==> config.mk <==
export PLATFORM = asap7
export DESIGN_NAME = instr_queue
export DESIGN_NICKNAME = d
export VERILOG_FILES = /design/src/rtl/instr_queue.sv
export SDC_FILE = /design/constraint.sdc
export NUM_CORES = 1
export LEC_CHECK = 0
export BUFFER_PORTS_ARGS = -buffer_cell BUFx2_ASAP7_75t_R
export CAP_MARGIN = 20
export CORE_MARGIN = 1
export CORE_UTILIZATION = 34
export CORNER = BC
export CTS_BUF_LIST = BUFx16f_ASAP7_75t_R
export CTS_CLUSTER_DIAMETER = 25
export DETAILED_ROUTE_END_ITERATION = 16
export GPL_TIMING_DRIVEN = 0
export SLEW_MARGIN = 20
export SYNTH_ARGS = -nofsm -noshare
export SYNTH_HDL_FRONTEND = slang
export SYNTH_SLANG_ARGS = --single-unit
==> constraint.sdc <==
# times in ps, capacitances in fF
create_clock -name clk -period 220 [get_ports clk]
set_input_delay 0 -clock clk [delete_from_list [all_inputs] [get_ports clk]]
set_output_delay 0 -clock clk [all_outputs]
set_load 1 [all_outputs]
==> src/rtl/instr_queue.sv <==
// instr_queue
// -----------
// Decoupling FIFO between the instruction fetch unit and decode. Each
// fetched {pc, instr} pair is captured together with an exception tag that
// marks PCs which are misaligned or fall outside instruction memory. A
// tagged entry carries a nop (32'h0) in place of its instruction word. A
// redirect (flush) discards every queued entry so no wrong-path instruction
// reaches decode.
//
// Parameters:
//   DEPTH       number of entries (power of two, >= 2)
//   IMEM_BASE   first valid instruction byte address
//   IMEM_WORDS  instruction memory size in 32-bit words
//
// Ports:
//   clk        rising-edge clock for all state
//   reset      asynchronous, active-low; clears all state
//   in_valid   fetch presents a pair
//   in_ready   queue can accept a pair this cycle (registered state only)
//   in_pc      PC of the fetched instruction
//   in_instr   fetched instruction word
//   flush      redirect; empties the queue, highest priority
//   out_valid  head entry available
//   out_ready  decode consumes the head this cycle
//   out_pc     head PC (0 when out_valid=0)
//   out_instr  head instruction (0 when out_valid=0)
//   out_exc    head PC misaligned or outside instruction memory
//   count      current occupancy
//
// Build option:
//   INSTR_QUEUE_BYPASS_EN  when defined, an incoming pair is presented on
//   out_* in the same cycle while the queue is empty; if decode takes it,
//   it is never stored. When undefined there is no combinational in->out
//   path and the minimum latency is one cycle.

module instr_queue #(
  parameter int          DEPTH      = 4,
  parameter logic [31:0] IMEM_BASE  = 32'h0000_3000,
  parameter int          IMEM_WORDS = 4096
) (
  input  logic                     clk,
  input  logic                     reset,
  input  logic                     in_valid,
  output logic                     in_ready,
  input  logic [31:0]              in_pc,
  input  logic [31:0]              in_instr,
  input  logic                     flush,
  output logic                     out_valid,
  input  logic                     out_ready,
  output logic [31:0]              out_pc,
  output logic [31:0]              out_instr,
  output logic                     out_exc,
  output logic [$clog2(DEPTH):0]   count
);

  localparam int AW = $clog2(DEPTH);

  // One-past-the-end of instruction memory, kept 33 bits wide so a memory
  // that reaches the top of the address space cannot wrap to a small value.
  localparam logic [32:0] IMEM_END = {1'b0, IMEM_BASE} + 33'(IMEM_WORDS) * 33'd4;
  localparam logic [AW:0] FULL_CNT = (AW + 1)'(DEPTH);

  logic [31:0]   pc_mem    [DEPTH];
  logic [31:0]   instr_mem [DEPTH];
  logic          exc_mem   [DEPTH];
  logic [AW-1:0] head;
  logic [AW-1:0] tail;

  logic        in_exc;
  logic [31:0] in_instr_eff;
  logic        stored_valid;
  logic        bypass_active;
  logic        bypass_take;
  logic        push;
  logic        pop;

  assign in_exc = (in_pc[1:0] != 2'b00) ||
                  (in_pc < IMEM_BASE) ||
                  ({1'b0, in_pc} >= IMEM_END);
  assign in_instr_eff = in_exc ? 32'h0 : in_instr;

  assign stored_valid = (count != '0);
  assign in_ready     = (count != FULL_CNT);

`ifdef INSTR_QUEUE_BYPASS_EN
  assign bypass_active = (count == '0) && in_valid && !flush;
  assign bypass_take   = bypass_active && out_ready;
`else
  assign bypass_active = 1'b0;
  assign bypass_take   = 1'b0;
`endif

  // A bypassed pair that decode consumes immediately must not also be stored.
  assign push = in_valid && in_ready && !flush && !bypass_take;
  assign pop  = stored_valid && out_ready && !flush;

  // Head entry takes precedence; the bypass path only drives out_* while
  // nothing is stored. Outputs are forced to zero when nothing is valid.
  always_comb begin
    out_valid = stored_valid || bypass_active;
    out_pc    = 32'h0;
    out_instr = 32'h0;
    out_exc   = 1'b0;
    if (stored_valid) begin
      out_pc    = pc_mem[head];
      out_instr = instr_mem[head];
      out_exc   = exc_mem[head];
    end else if (bypass_active) begin
      out_pc    = in_pc;
      out_instr = in_instr_eff;
      out_exc   = in_exc;
    end
  end

  // Pointer, occupancy and storage update. Flush wins over push and pop and
  // returns both pointers to zero.
  always_ff @(posedge clk or negedge reset) begin
    if (!reset) begin
      head  <= '0;
      tail  <= '0;
      count <= '0;
      for (int i = 0; i < DEPTH; i++) begin
        pc_mem[i]    <= 32'h0;
        instr_mem[i] <= 32'h0;
        exc_mem[i]   <= 1'b0;
      end
    end else if (flush) begin
      head  <= '0;
      tail  <= '0;
      count <= '0;
    end else begin
      if (push) begin
        pc_mem[tail]    <= in_pc;
        instr_mem[tail] <= in_instr_eff;
        exc_mem[tail]   <= in_exc;
        tail            <= tail + AW'(1);
      end
      if (pop) begin
        head <= head + AW'(1);
      end
      case ({push, pop})
        2'b10:   count <= count + (AW + 1)'(1);
        2'b01:   count <= count - (AW + 1)'(1);
        default: count <= count;
      endcase
    end
  end

endmodule

### Yosys cells after proc, flatten, opt, wreduce, memory -nomap -nowiden

Index checks and enable logic that the tools add are counted.

* output and inout port bits: 70
* logic and storage cells: 70
* register bits: 267
* input port bits: 69

* reductions and logical operators: 14
* equal/unequal tests: 3
* add/sub/neg operators: 4
* bitwise gates (word level): 3
* order comparisons: 5
* multiplexer cells: 26

Operators with widths (count)
* bitwise mux 128 bit: 2
* 2-to-1 mux 32 bit: 8
* binary-select mux 32 bit (select 2 bit): 2
* demux 32 bit (select 2 bit): 1
* greater-or-equal comparator 32 x 15 -> 1 bit, second input constant: 1
* < comparator 32 x 14 -> 1 bit, second input constant: 1
* 2-to-1 mux 2 bit: 4
* greater-or-equal comparator 3 bit, second input constant: 2
* inverter 2 -> 3 bit: 2
* one-hot mux 3 bit (2 select lines): 1
* nonzero test 2 bit: 3
* nonzero test 3 bit: 2
* logical AND 1 bit: 5
* adder 2 x 1 -> 2 bit, second input constant: 2
* bitwise mux 4 bit: 1
* 2-to-1 mux 1 bit: 4
* adder 3 x 1 -> 3 bit, second input constant: 1
* < comparator 3 x 1 -> 1 bit, second input constant: 1
* 2-to-1 mux 3 bit: 1
* != test 3 bit, second input constant: 1
* subtractor 3 x 1 -> 3 bit, second input constant: 1
* binary-select mux 1 bit (select 2 bit): 1
* demux 1 bit (select 2 bit): 1
* equality test 2 x 1 -> 1 bit, second input constant: 1
* other kinds (5): 6

### Depth between registers and ports, before layout

Gate-level depths: netlist (run 1).

* depth in word-level cells: 6
* depth in mapped cells: 8
* gate-level depth less buffers: 4

### Least setup slack after synthesis (run 1)

No wires, ideal clock.

* path type: register to register
* from: reg count[0]
* to: reg instr_mem[89] in the netlist's numbering
* setup slack: 24.0 ps
* stages on the path, launching flop included: 8
* arrival time: 181.2 ps
* clock period less this slack: 196.0 ps
* library setup time: 14.8 ps
* cells stage by stage: DFFASRHQNx1 -> BUFx2 -> NAND2x1 -> OA211x2 -> BUFx2 -> BUFx2 -> AND3x1 -> AO22x1

* word-level cells in the longest chain between the ends: 4

RTL lines
* from (decl): line 53 `output logic [$clog2(DEPTH):0] count`
* from (signal assigned): line 142 `2'b10: count <= count + (AW + 1)'(1);`
* from (signal assigned): line 143 `2'b01: count <= count - (AW + 1)'(1);`
* from (signal assigned): line 144 `default: count <= count;`
* != test 3 bit: line 83 `assign in_ready = (count != FULL_CNT);`
* logical AND 1 bit (2 in a row): line 94 `assign push = in_valid && in_ready && !flush && !bypass_take;`
* AND reduction 2 bit (no line)
* to (signal, indexed assignment): line 134 `instr_mem[tail] <= in_instr_eff;`
* to (decl): line 64 `logic [31:0] instr_mem [DEPTH];`

Every way passes these cells.
A chain may end at the register's enable or synchronous reset.

### Worst setup path after layout (run 1)

* from: reg head[0]
* to: out out_instr[28]

* word-level cells in the longest chain between the ends: 5

RTL lines
* from (decl): line 66 `logic [AW-1:0] head;`
* from (signal assigned): line 139 `head <= head + AW'(1);`
* inverter 2 -> 3 bit (implied by the code): line 106 `out_instr = instr_mem[head];`
* binary-select mux 32 bit (select 2 bit): line 106
* 2-to-1 mux 32 bit (implied by the code) (2 in a row): line 106
* 2-to-1 mux 32 bit: line 104 `if (stored_valid) begin`
* to (decl): line 51 `output logic [31:0] out_instr,`

Every way passes these cells. The select of a mux whose other input is x is not followed.

==> results.md, run 1 <==
* Status: complete, but fails checks
* Failing checks: setup timing
* P_leak at between 150 and 200 nW
* Most common cell after layout, fill and taps aside: BUFx2
* Final setup vio count at 64
* Placed wire-length estimate at ~4 mm
* PnR worst setup slack at -9.60 ps
* Port Buffers at roughly 140
* CTS tree: done
* Router iterations before antenna repair at 5
* Via/cell ratio at roughly 7.3
* Share of cells above drive strength 1 at between 30% and 40%
* Worst-Margin Slew at 241 ps
* CTS Buf Count at 16
* DRC Markers at 0
* Critical path required time at around 220 ps
* Rel. slew slack at between 20% and 30%
* Simple-gate share of the synthesized area at between 10% and 20%
* Ant. Diodes at 0
* Max-slew violation count at 0
* DP Worst Slack at -0.249 ps
* Compound-Gate Fraction of Synth Area at about 25%
* M3 wire length at roughly 3.1 mm
* Largest net degree at the start of global routing at 82
* Number of global-route vias before repair at between 15000 and 20000
* CTS max path bufs at 3
* Highest ir drop seen on vdd at between 7 and 8 mV
* WHS at roughly 2.3 ps
* Arrival @ worst endpoint at approximately 230 ps
* XOR/XNOR Fraction of Synth Area at 0.224%
* Core area at about 620 µm²
* CP Cell Sequence: BUFx6f -> BUFx12f -> BUFx6f -> NAND2x1 -> OA211x2 -> OA21x2 -> BUFx2
* Share of total power in combinational logic at 27.6%
* Die Area at around 740 µm²
* DRT M2 WL at roughly 2.4 mm
* Final Net Count at 2322
* Drt initial violations at approximately 360
* Maxcap violations at 0
* Clock slew at reported path FFs at 21 ps
* Tmin final at ~230 ps
* Warnings from Yosys at 1
* Fin. Hold Viols at 0
* Congestion Overflow GR at 0
* CP max-delay cell: DFFASRHQNx1
* Global-route wire length before repair at about 9 mm
* Root Buffer: BUFx16f
* Synthesized flop and latch total at 267
* Cell variety after synth at 25
* I/O Pins at about 140
* Startpoint types: flip-flop
* Die Height at around 27 µm
* Switch share at 31.7%
* GRT Total Usage at under 10%
* Most frequent cells in the layout: BUFx2 (458), DFFASRHQNx1 (267), TIEHIx1 (267), INVx1 (235), NAND2x1 (162)
* Hold Crit Class: input port to flip-flop
* Crit-path max FO at 10
* Fillers at around 3200
* Setup crit end kind: output port
* Largest family of logic cells by synthesized area: compound AO/OA/AOI/OAI gates
* Clock power share at around 28%
* Final wirelength at roughly 6.3 mm
* Fmax at roughly 4400 MHz
* Worst skew pair latency at 59 ps
* Via count at 17900
* P_int at about 3.5 mW
* RSZ-0062 raised after global routing: true
* Worst Clk Skew at around 8.1 ps
* Sequential power share at between 40 and 50%
* Sink Count at about 270
* Max stage delay on crit path at between 40 and 50 ps
* Adder-Cell Fraction of Synth Area at 0%
* Gpl congestion at between 0.5 and 0.6
* Chip width at between 20 and 30 µm
* Synth Instances at around 1600
* Cell row count at 92
* P&R area growth vs syn at 27.7%
* Post-Synthesis Cell Area at approximately 210 µm²
* Final period util at 104%
* Most common cell on crit path: BUFx6f
* Psw at 1.60 mW
* Pwr/cell area at 18400 nW/µm²
* Syn Area/Cell at ~0.14 µm²
* Routed WL per cell at roughly 2.6 µm
* Sequential-to-total area share from yosys stat at between 40 and 50%
* Starting density of the core at roughly 35%
* Post-route ant nets at 0
* DR WL M4 at around 610 µm
* Worst Setup Path Type: flip-flop to output port
* Max H-tree Level at 1
-- registers in the layout, summed over array words and instances, names as in the netlist --
name       flops
head           2
instr_mem    128
exc_mem        4
tail           2
pc_mem       128
count          3
-- critical path, delay by kind of cell, from the launching register on --
| kind | cells | cell delay [ps] |
|---|---|---|
| AO/OA/AOI/OAI | 2 | 43 |
| buffers and inverters | 4 | 70 |
| flip-flops | 1 | 43 |
| AND/OR/NAND/NOR | 1 | 7 |
-- power groups by stage --
stage / Combinational [mW] / Clock [mW] / Sequential, mW
after global routing: 1.46 / 1.47 / 2.26
after CTS: 1.37 / 1.42 / 2.24
final: 1.40 / 1.42 / 2.24
after floorplan: 0.961 / 0 / 2.25
after detailed placement: 1.22 / 0 / 2.27
after global placement: 1.20 / 0 / 2.29
-- stage by stage --
step	utilization [%]	power, mW	setup TNS, ps	cell area (µm²)	std cells
2_1_floorplan	-	3.21	0	226	1817
3_3_place_gp	38.8	3.49	-33838	242	2137
3_5_place_dp	39.0	3.49	-0.249	243	2140
4_1_cts	43.9	5.04	-399	273	2444
5_1_grt	44.1	5.19	-795	274	2445
6_report	44.1	5.05	-365	274	2445
-- timing repair --
action	in CTS	in global routing
hold buffers	266	0
hold endpoints to repair	431	0
setup endpoints to repair	119	224
gates cloned	4	1
pin swaps	6	8
resized for setup	140	24
setup buffers	8	0
-- cell type report --
type	instances	area (µm²)	area share, %
Sequential cell	267	101	36.9
Multi-Input combinational cell	896	91.6	33.4
Timing Repair Buffer	418	32.4	11.8
Buffer	150	15.5	5.64
Tie cell	267	11.7	4.26
Inverter	237	10.4	3.80
Clock buffer	17	5.45	1.99
Tap cell	184	5.37	1.96
Clock inverter	9	0.642	0.234
-- cells by family (layout without fill, tap and decap cells) --
| kind of cell | after synthesis | in the layout |
|---|---|---|
| AOI/OAI and AO/OA | 472 | 472 |
| xor gates and xnor gates | 3 | 3 |
| buffers and inverters | 387 | 831 |
| DFF | 267 | 267 |
| other | 1 | 267 |
| and+or+nand+nor | 421 | 421 |
-- path summary, 6_finish.rpt --
kind	slack [ps]	to	startpoint	depth (start not counted)
worst max-delay path	-10	out_instr[28]	head[0]	7
worst min-delay path	2	instr_mem[63]	in_instr[31]	7
worst max register to register	3	pc_mem[6]	count[0]	7
worst min register to register	39	instr_mem[26]	instr_mem[26]	1
max in group asynchronous	48	pc_mem[44]	reset	6
min in group asynchronous	6	instr_mem[106]	reset	4
-- cells in the mapped netlist --
cell / number / area share [%]
OA211x2: 135 / 7.3
AOI21x1: 4 / 0.22
NOR3x1: 3 / 0.22
BUFx12f: 5 / 0.61
AO22x1: 64 / 3.9
AND2x2: 4 / 0.16
AND3x1: 131 / 5.3
DFFASRHQNx1: 267 / 47
OR5x1: 2 / 0.11
XNOR2x2: 3 / 0.22
OAI21x1: 2 / 0.11
TIEHIx1: 1 / 0.020
NAND2x1: 168 / 6.8
AO21x1: 100 / 4.1
OR2x2: 1 / 0.041
OAI22x1: 64 / 4.3
OR3x1: 69 / 2.8
INVx1: 237 / 4.8
OR4x1: 4 / 0.19
NOR2x1: 37 / 1.5
AND4x1: 1 / 0.048
OA21x2: 103 / 4.9
BUFx3: 7 / 0.29
BUFx2: 138 / 4.7
NAND3x1: 1 / 0.075
-- layer usage --
metal | vias to the layer above | track usage [%] | share of wire (%)
M7 | - | 0 | 0
M6 | 0 | 0 | 0
M5 | 2 | 1.63 | 2.4
M4 | 151 | 1.84 | 9.7
M3 | 1269 | 20.7 | 50
M2 | 10100 | 24.4 | 38
M1 | 6362 | - | -
Note: power is estimated with default switching activity, not from simulation.
==> run 2: changes to the inputs <==
- MAX_ROUTING_LAYER: not set -> M5
- SETUP_SLACK_MARGIN: not set -> 40.0
==> results.md, run 2 (same netlist as run 1, synthesis figures left out) <==
* Global-route wire length before repair at 9.35 mm
* Setup crit end kind: output port
* Cell row count at 92
* Most frequent cells in the layout: BUFx2 (407), DFFASRHQNx1 (267), TIEHIx1 (267), INVx1 (237), NAND2x1 (147)
* Placed cells at approximately 2100
* Root Buffer: BUFx16f
* Via/cell ratio at 7.29
* Most common cell after layout, fill and taps aside: BUFx2
* Worst-Margin Slew at 237 ps
* Max H-tree Level at 1
* Drt initial violations at 511
* Worst Clk Skew at ~4.7 ps
* Worst R2R Setup Slack at about 7.7 ps
* TNS Setup at -358 ps
* Router iterations before antenna repair at 5
* CTS Buf Count at 16
* Ant. Diodes at 0
* Fin. Hold Viols at 0
* Largest net degree at the start of global routing at 101
* Placed wire-length estimate at a little over 4 mm
* Top flop regs: instr_mem x128, pc_mem x128, exc_mem x4
* Max-slew violation count at 0
* Core area at about 620 µm²
* DRC Markers at 0
* Maxcap violations at 0
* Chip width at ~27 µm
* Power Total at slightly above 5 mW
* CTS tree: done
* Post-route ant nets at 0
* RSZ-0062 raised after global routing: true
* Number of global-route vias before repair at approximately 16000
* Highest ir drop seen on vdd at 8.76 mV
* Critical path required time at approximately 220 ps
* Final Net Count at around 2400
* Pwr/cell area at around 18000 nW/µm²
* Starting density of the core at about a third
* Failing checks: setup timing
* WHS at roughly 3.5 ps
* Final setup vio count at 62
* Crit-path max FO at 8
* Share of cells above drive strength 1 at around two fifths
* Final Non-Filler Cells at between 2000 and 3000
* PnR worst setup slack at -11.3 ps
* Fmax at 4320 MHz
* Arrival @ worst endpoint at 231 ps
* Rel. slew slack at 26.0%
* P_leak at ~180 nW
* CTS max path bufs at 3
* Final wirelength at roughly 6.5 mm
* Clock slew at reported path FFs at between 10 and 15 ps
* I/O Pins at about 140
* Port Buffers at 136
* Die Height at approximately 27 µm
* Tmin final at 231 ps
* Final period util at 105%
* Worst skew pair latency at approximately 56 ps
* P&R area growth vs syn at 36.2%
* Gpl congestion at 0.645
* Startpoint types: flip-flop
* Via count at between 15000 and 20000
* GRT Total Usage at 13.1%
* Congestion Overflow GR at 0
* Hold Crit Class: input port to flip-flop
* Die Area at approximately 740 µm²
* Sink Count at 267
* DP Worst Slack at between 3 and 4 ps
* Status: complete, but fails checks
* Worst Setup Path Type: flip-flop to output port
* Routed WL per cell at 2.59 µm
[run 2: changes by cell type in the layout (fill, tap and decap cells not counted), sizes merged]
cell,before,now
BUF,585,650
INV,246,247
[run 2: metal layers]
layer	GRT usage, %	share of wire [%]	wire length, µm	vias to the layer above
M1	-	-	-	6493
M2	24.5	38	2490	10400
M3	20.6	49	3210	1295
M4	1.75	9.3	604	150
M5	2.14	3.1	200	0
M6	-	0	0	0
M7	-	0	0	-
[run 2: area by class of cell]
class                      instances  area [µm²]
buffer                           150        22.9
clock buffer                      17        5.45
clock inverter                    10       0.656
fill                            3058         330
inverter                         237        10.4
multi-input combinational        896        93.0
sequential                       267         101
tap                              184        5.37
tie                              267        11.7
timing repair buffer             483        41.9
[run 2: path summary, 6_finish.rpt]
| kind | depth (start not counted) | startpoint | end |
|---|---|---|---|
| worst max register to register | 9 | tail[0] | instr_mem[8] |
| worst min register to register | 1 | instr_mem[28] | instr_mem[28] |
| max in group asynchronous | 8 | reset | pc_mem[75] |
| min in group asynchronous | 7 | reset | instr_mem[74] |
| worst max-delay path | 7 | head[0] | out_pc[22] |
| worst min-delay path | 5 | in_pc[0] | pc_mem[0] |
[run 2: critical path: stages (launching register included)]
cell and delay, ps:
DFFASRHQNx1 43, BUFx6f 19, BUFx12f 17, BUFx12f 18
NAND2x2 5, OA211x2 28, OA21x2 19, BUFx3 13
[run 2: metrics by stage]
| step | cell area [µm²] | util, % |
|---|---|---|
| 6_report | 293 | 47.0 |
| 2_1_floorplan | 227 | - |
| 5_1_grt | 293 | 47.0 |
| 3_5_place_dp | 243 | 39.1 |
| 3_3_place_gp | 242 | 38.9 |
| 4_1_cts | 281 | 45.2 |
[run 2: timing repair]
action / in CTS / in global routing
pin swaps: 36 / 68
hold buffers: 269 / 0
setup endpoints to repair: 304 / 310
hold endpoints to repair: 447 / 0
setup buffers: 26 / 23
resized for setup: 261 / 177
gates cloned: 8 / 17
[run 2: where the power goes]
group	leakage (nW)	internal (mW)	total, mW	switching, mW
clock network	5.95	0.724	1.42	0.693
registers	30.6	2.01	2.24	0.234
logic	144	0.792	1.50	0.704
total	181	3.52	5.15	1.63
==> run 3: changes to the inputs <==
- CORE_ASPECT_RATIO: not set -> 1.25
==> results.md, run 3 (same netlist as run 1, synthesis figures left out) <==
* Reg2reg path depth at 7
* Clock slew at reported path FFs at 15 ps
* Largest net degree at the start of global routing at 93
* Status: complete, but fails checks
* Port Buffers at 136
* Core Util, Final at around 48%
* Root Buffer: BUFx16f
* Max stage delay on crit path at ~44 ps
* Routed WL per cell at 2.59 µm
* P_leak at about 190 nW
* TNS Setup at -626 ps
* Startpoint types: flip-flop
* Most frequent cells in the layout: BUFx2 (412), DFFASRHQNx1 (267), TIEHIx1 (267), INVx1 (238), NAND2x1 (140)
* Fin. Hold Viols at 0
* Power Total at a little over 5 mW
* Post-route ant nets at 0
* Global-route wire length before repair at around 9.4 mm
* Failing checks: setup timing
* Via count at ~18000
* CTS Buf Count at 16
* Chip width at roughly 24 µm
* Highest ir drop seen on vdd at between 7 and 8 mV
* DRC Markers at 0
* DP Worst Slack at between 1 and 1.5 ps
* Most common cell after layout, fill and taps aside: BUFx2
* Die Height at 30.1 µm
* Gpl congestion at roughly 0.63
* Worst skew pair latency at 56 ps
* Final period util at 106%
* Die Area at approximately 740 µm²
* Placed cells at between 2000 and 2500
* Drt initial violations at between 400 and 500
* Number of global-route vias before repair at about 16000
* Worst Clk Skew at ~5.3 ps
* Cell row count at ~100
* Core area at 623 µm²
* Fmax at 4280 MHz
* Final setup vio count at 65
* Max H-tree Level at 1
* Worst-Margin Slew at around 270 ps
* Starting density of the core at 34.5%
* GRT Total Usage at roughly an eighth
* WHS Path Cells at 4
* Final wirelength at roughly 6.6 mm
* CP max-delay cell: DFFASRHQNx1
* Critical path required time at 220 ps
* Tmin final at roughly 230 ps
* Congestion Overflow GR at 0
* Final Net Count at about 2400
* I/O Pins at ~140
* Worst Setup Path Type: flip-flop to output port
* Sink Count at 267
* Most common cell on crit path: BUFx12f
* Final Instance Area at slightly below 300 µm²
* Rel. slew slack at about 16%
* CTS max path bufs at 3
* PnR worst setup slack at -13.4 ps
* RSZ-0062 raised after global routing: true
* Hold Crit Class: input port to flip-flop
* Via/cell ratio at 7.13
* CTS tree: done
* Pwr/cell area at around 17000 nW/µm²
* Top flop regs: instr_mem x128, pc_mem x128, exc_mem x4
* Share of cells above drive strength 1 at ~41%
* Crit-path max FO at 7
* Max-slew violation count at 0
* Placed cell area at 244 µm²
* Maxcap violations at 0
* Fillers at 3180
* Ant. Diodes at 0
* Setup crit end kind: output port
* P&R area growth vs syn at 38.3%
* Worst R2R Setup Slack at approximately 12 ps
* Placed wire-length estimate at between 4 and 5 mm
* Arrival @ worst endpoint at 233 ps
* Final Non-Filler Cells at about 2500
* WHS at ~5.7 ps
* CP Cell Sequence: BUFx6f -> BUFx12f -> BUFx12f -> NAND2x1 -> OA211x2 -> OA21x2 -> BUFx3
* Router iterations before antenna repair at 4
-- run 3: final timing paths --
| check | startpoint | to |
|---|---|---|
| worst max-delay path | head[0] | out_pc[29] |
| worst min-delay path | in_valid | count[2] |
| worst max register to register | count[0] | instr_mem[90] |
| worst min register to register | instr_mem[30] | instr_mem[30] |
| max in group asynchronous | reset | pc_mem[46] |
| min in group asynchronous | reset | instr_mem[59] |
-- run 3: power by group --
group	switching, mW	internal [mW]
clock network	0.689	0.724
logic	0.706	0.798
registers	0.236	2.01
total	1.63	3.53
-- run 3: layer usage --
| layer | vias up | track usage [%] | wire length (µm) |
|---|---|---|---|
| M6 | 0 | - | 0 |
| M3 | 1194 | 22.5 | 3460 |
| M7 | - | - | 0 |
| M4 | 135 | 1.49 | 586 |
| M1 | 6523 | - | - |
| M5 | 0 | 1.77 | 153 |
| M2 | 10300 | 23.7 | 2410 |
-- run 3: what timing repair did --
| action | in CTS | in global routing |
|---|---|---|
| endpoints found under the hold margin | 367 | 0 |
| resized for setup | 267 | 199 |
| endpoints found under the setup margin | 307 | 327 |
| hold buffers | 268 | 0 |
| pin swaps | 42 | 103 |
| setup buffers | 23 | 30 |
| cloned | 9 | 27 |
-- run 3: final cells by class --
cell class,count,area [µm²],share of cell area (%)
Sequential cell,267,101,34.1
Multi-Input combinational cell,896,93.4,31.4
Timing Repair Buffer,498,44.0,14.8
Buffer,150,23.9,8.05
Tie cell,267,11.7,3.93
Inverter,237,10.4,3.51
Tap cell,206,6.01,2.02
Clock buffer,17,5.45,1.84
Clock inverter,10,0.860,0.290
-- run 3: worst max-delay path, delay by kind of cell, from the launching register on --
family	cells	cell delay, ps
buf+inv	4	68
compound gates	2	44
flops	1	44
simple gates	1	7
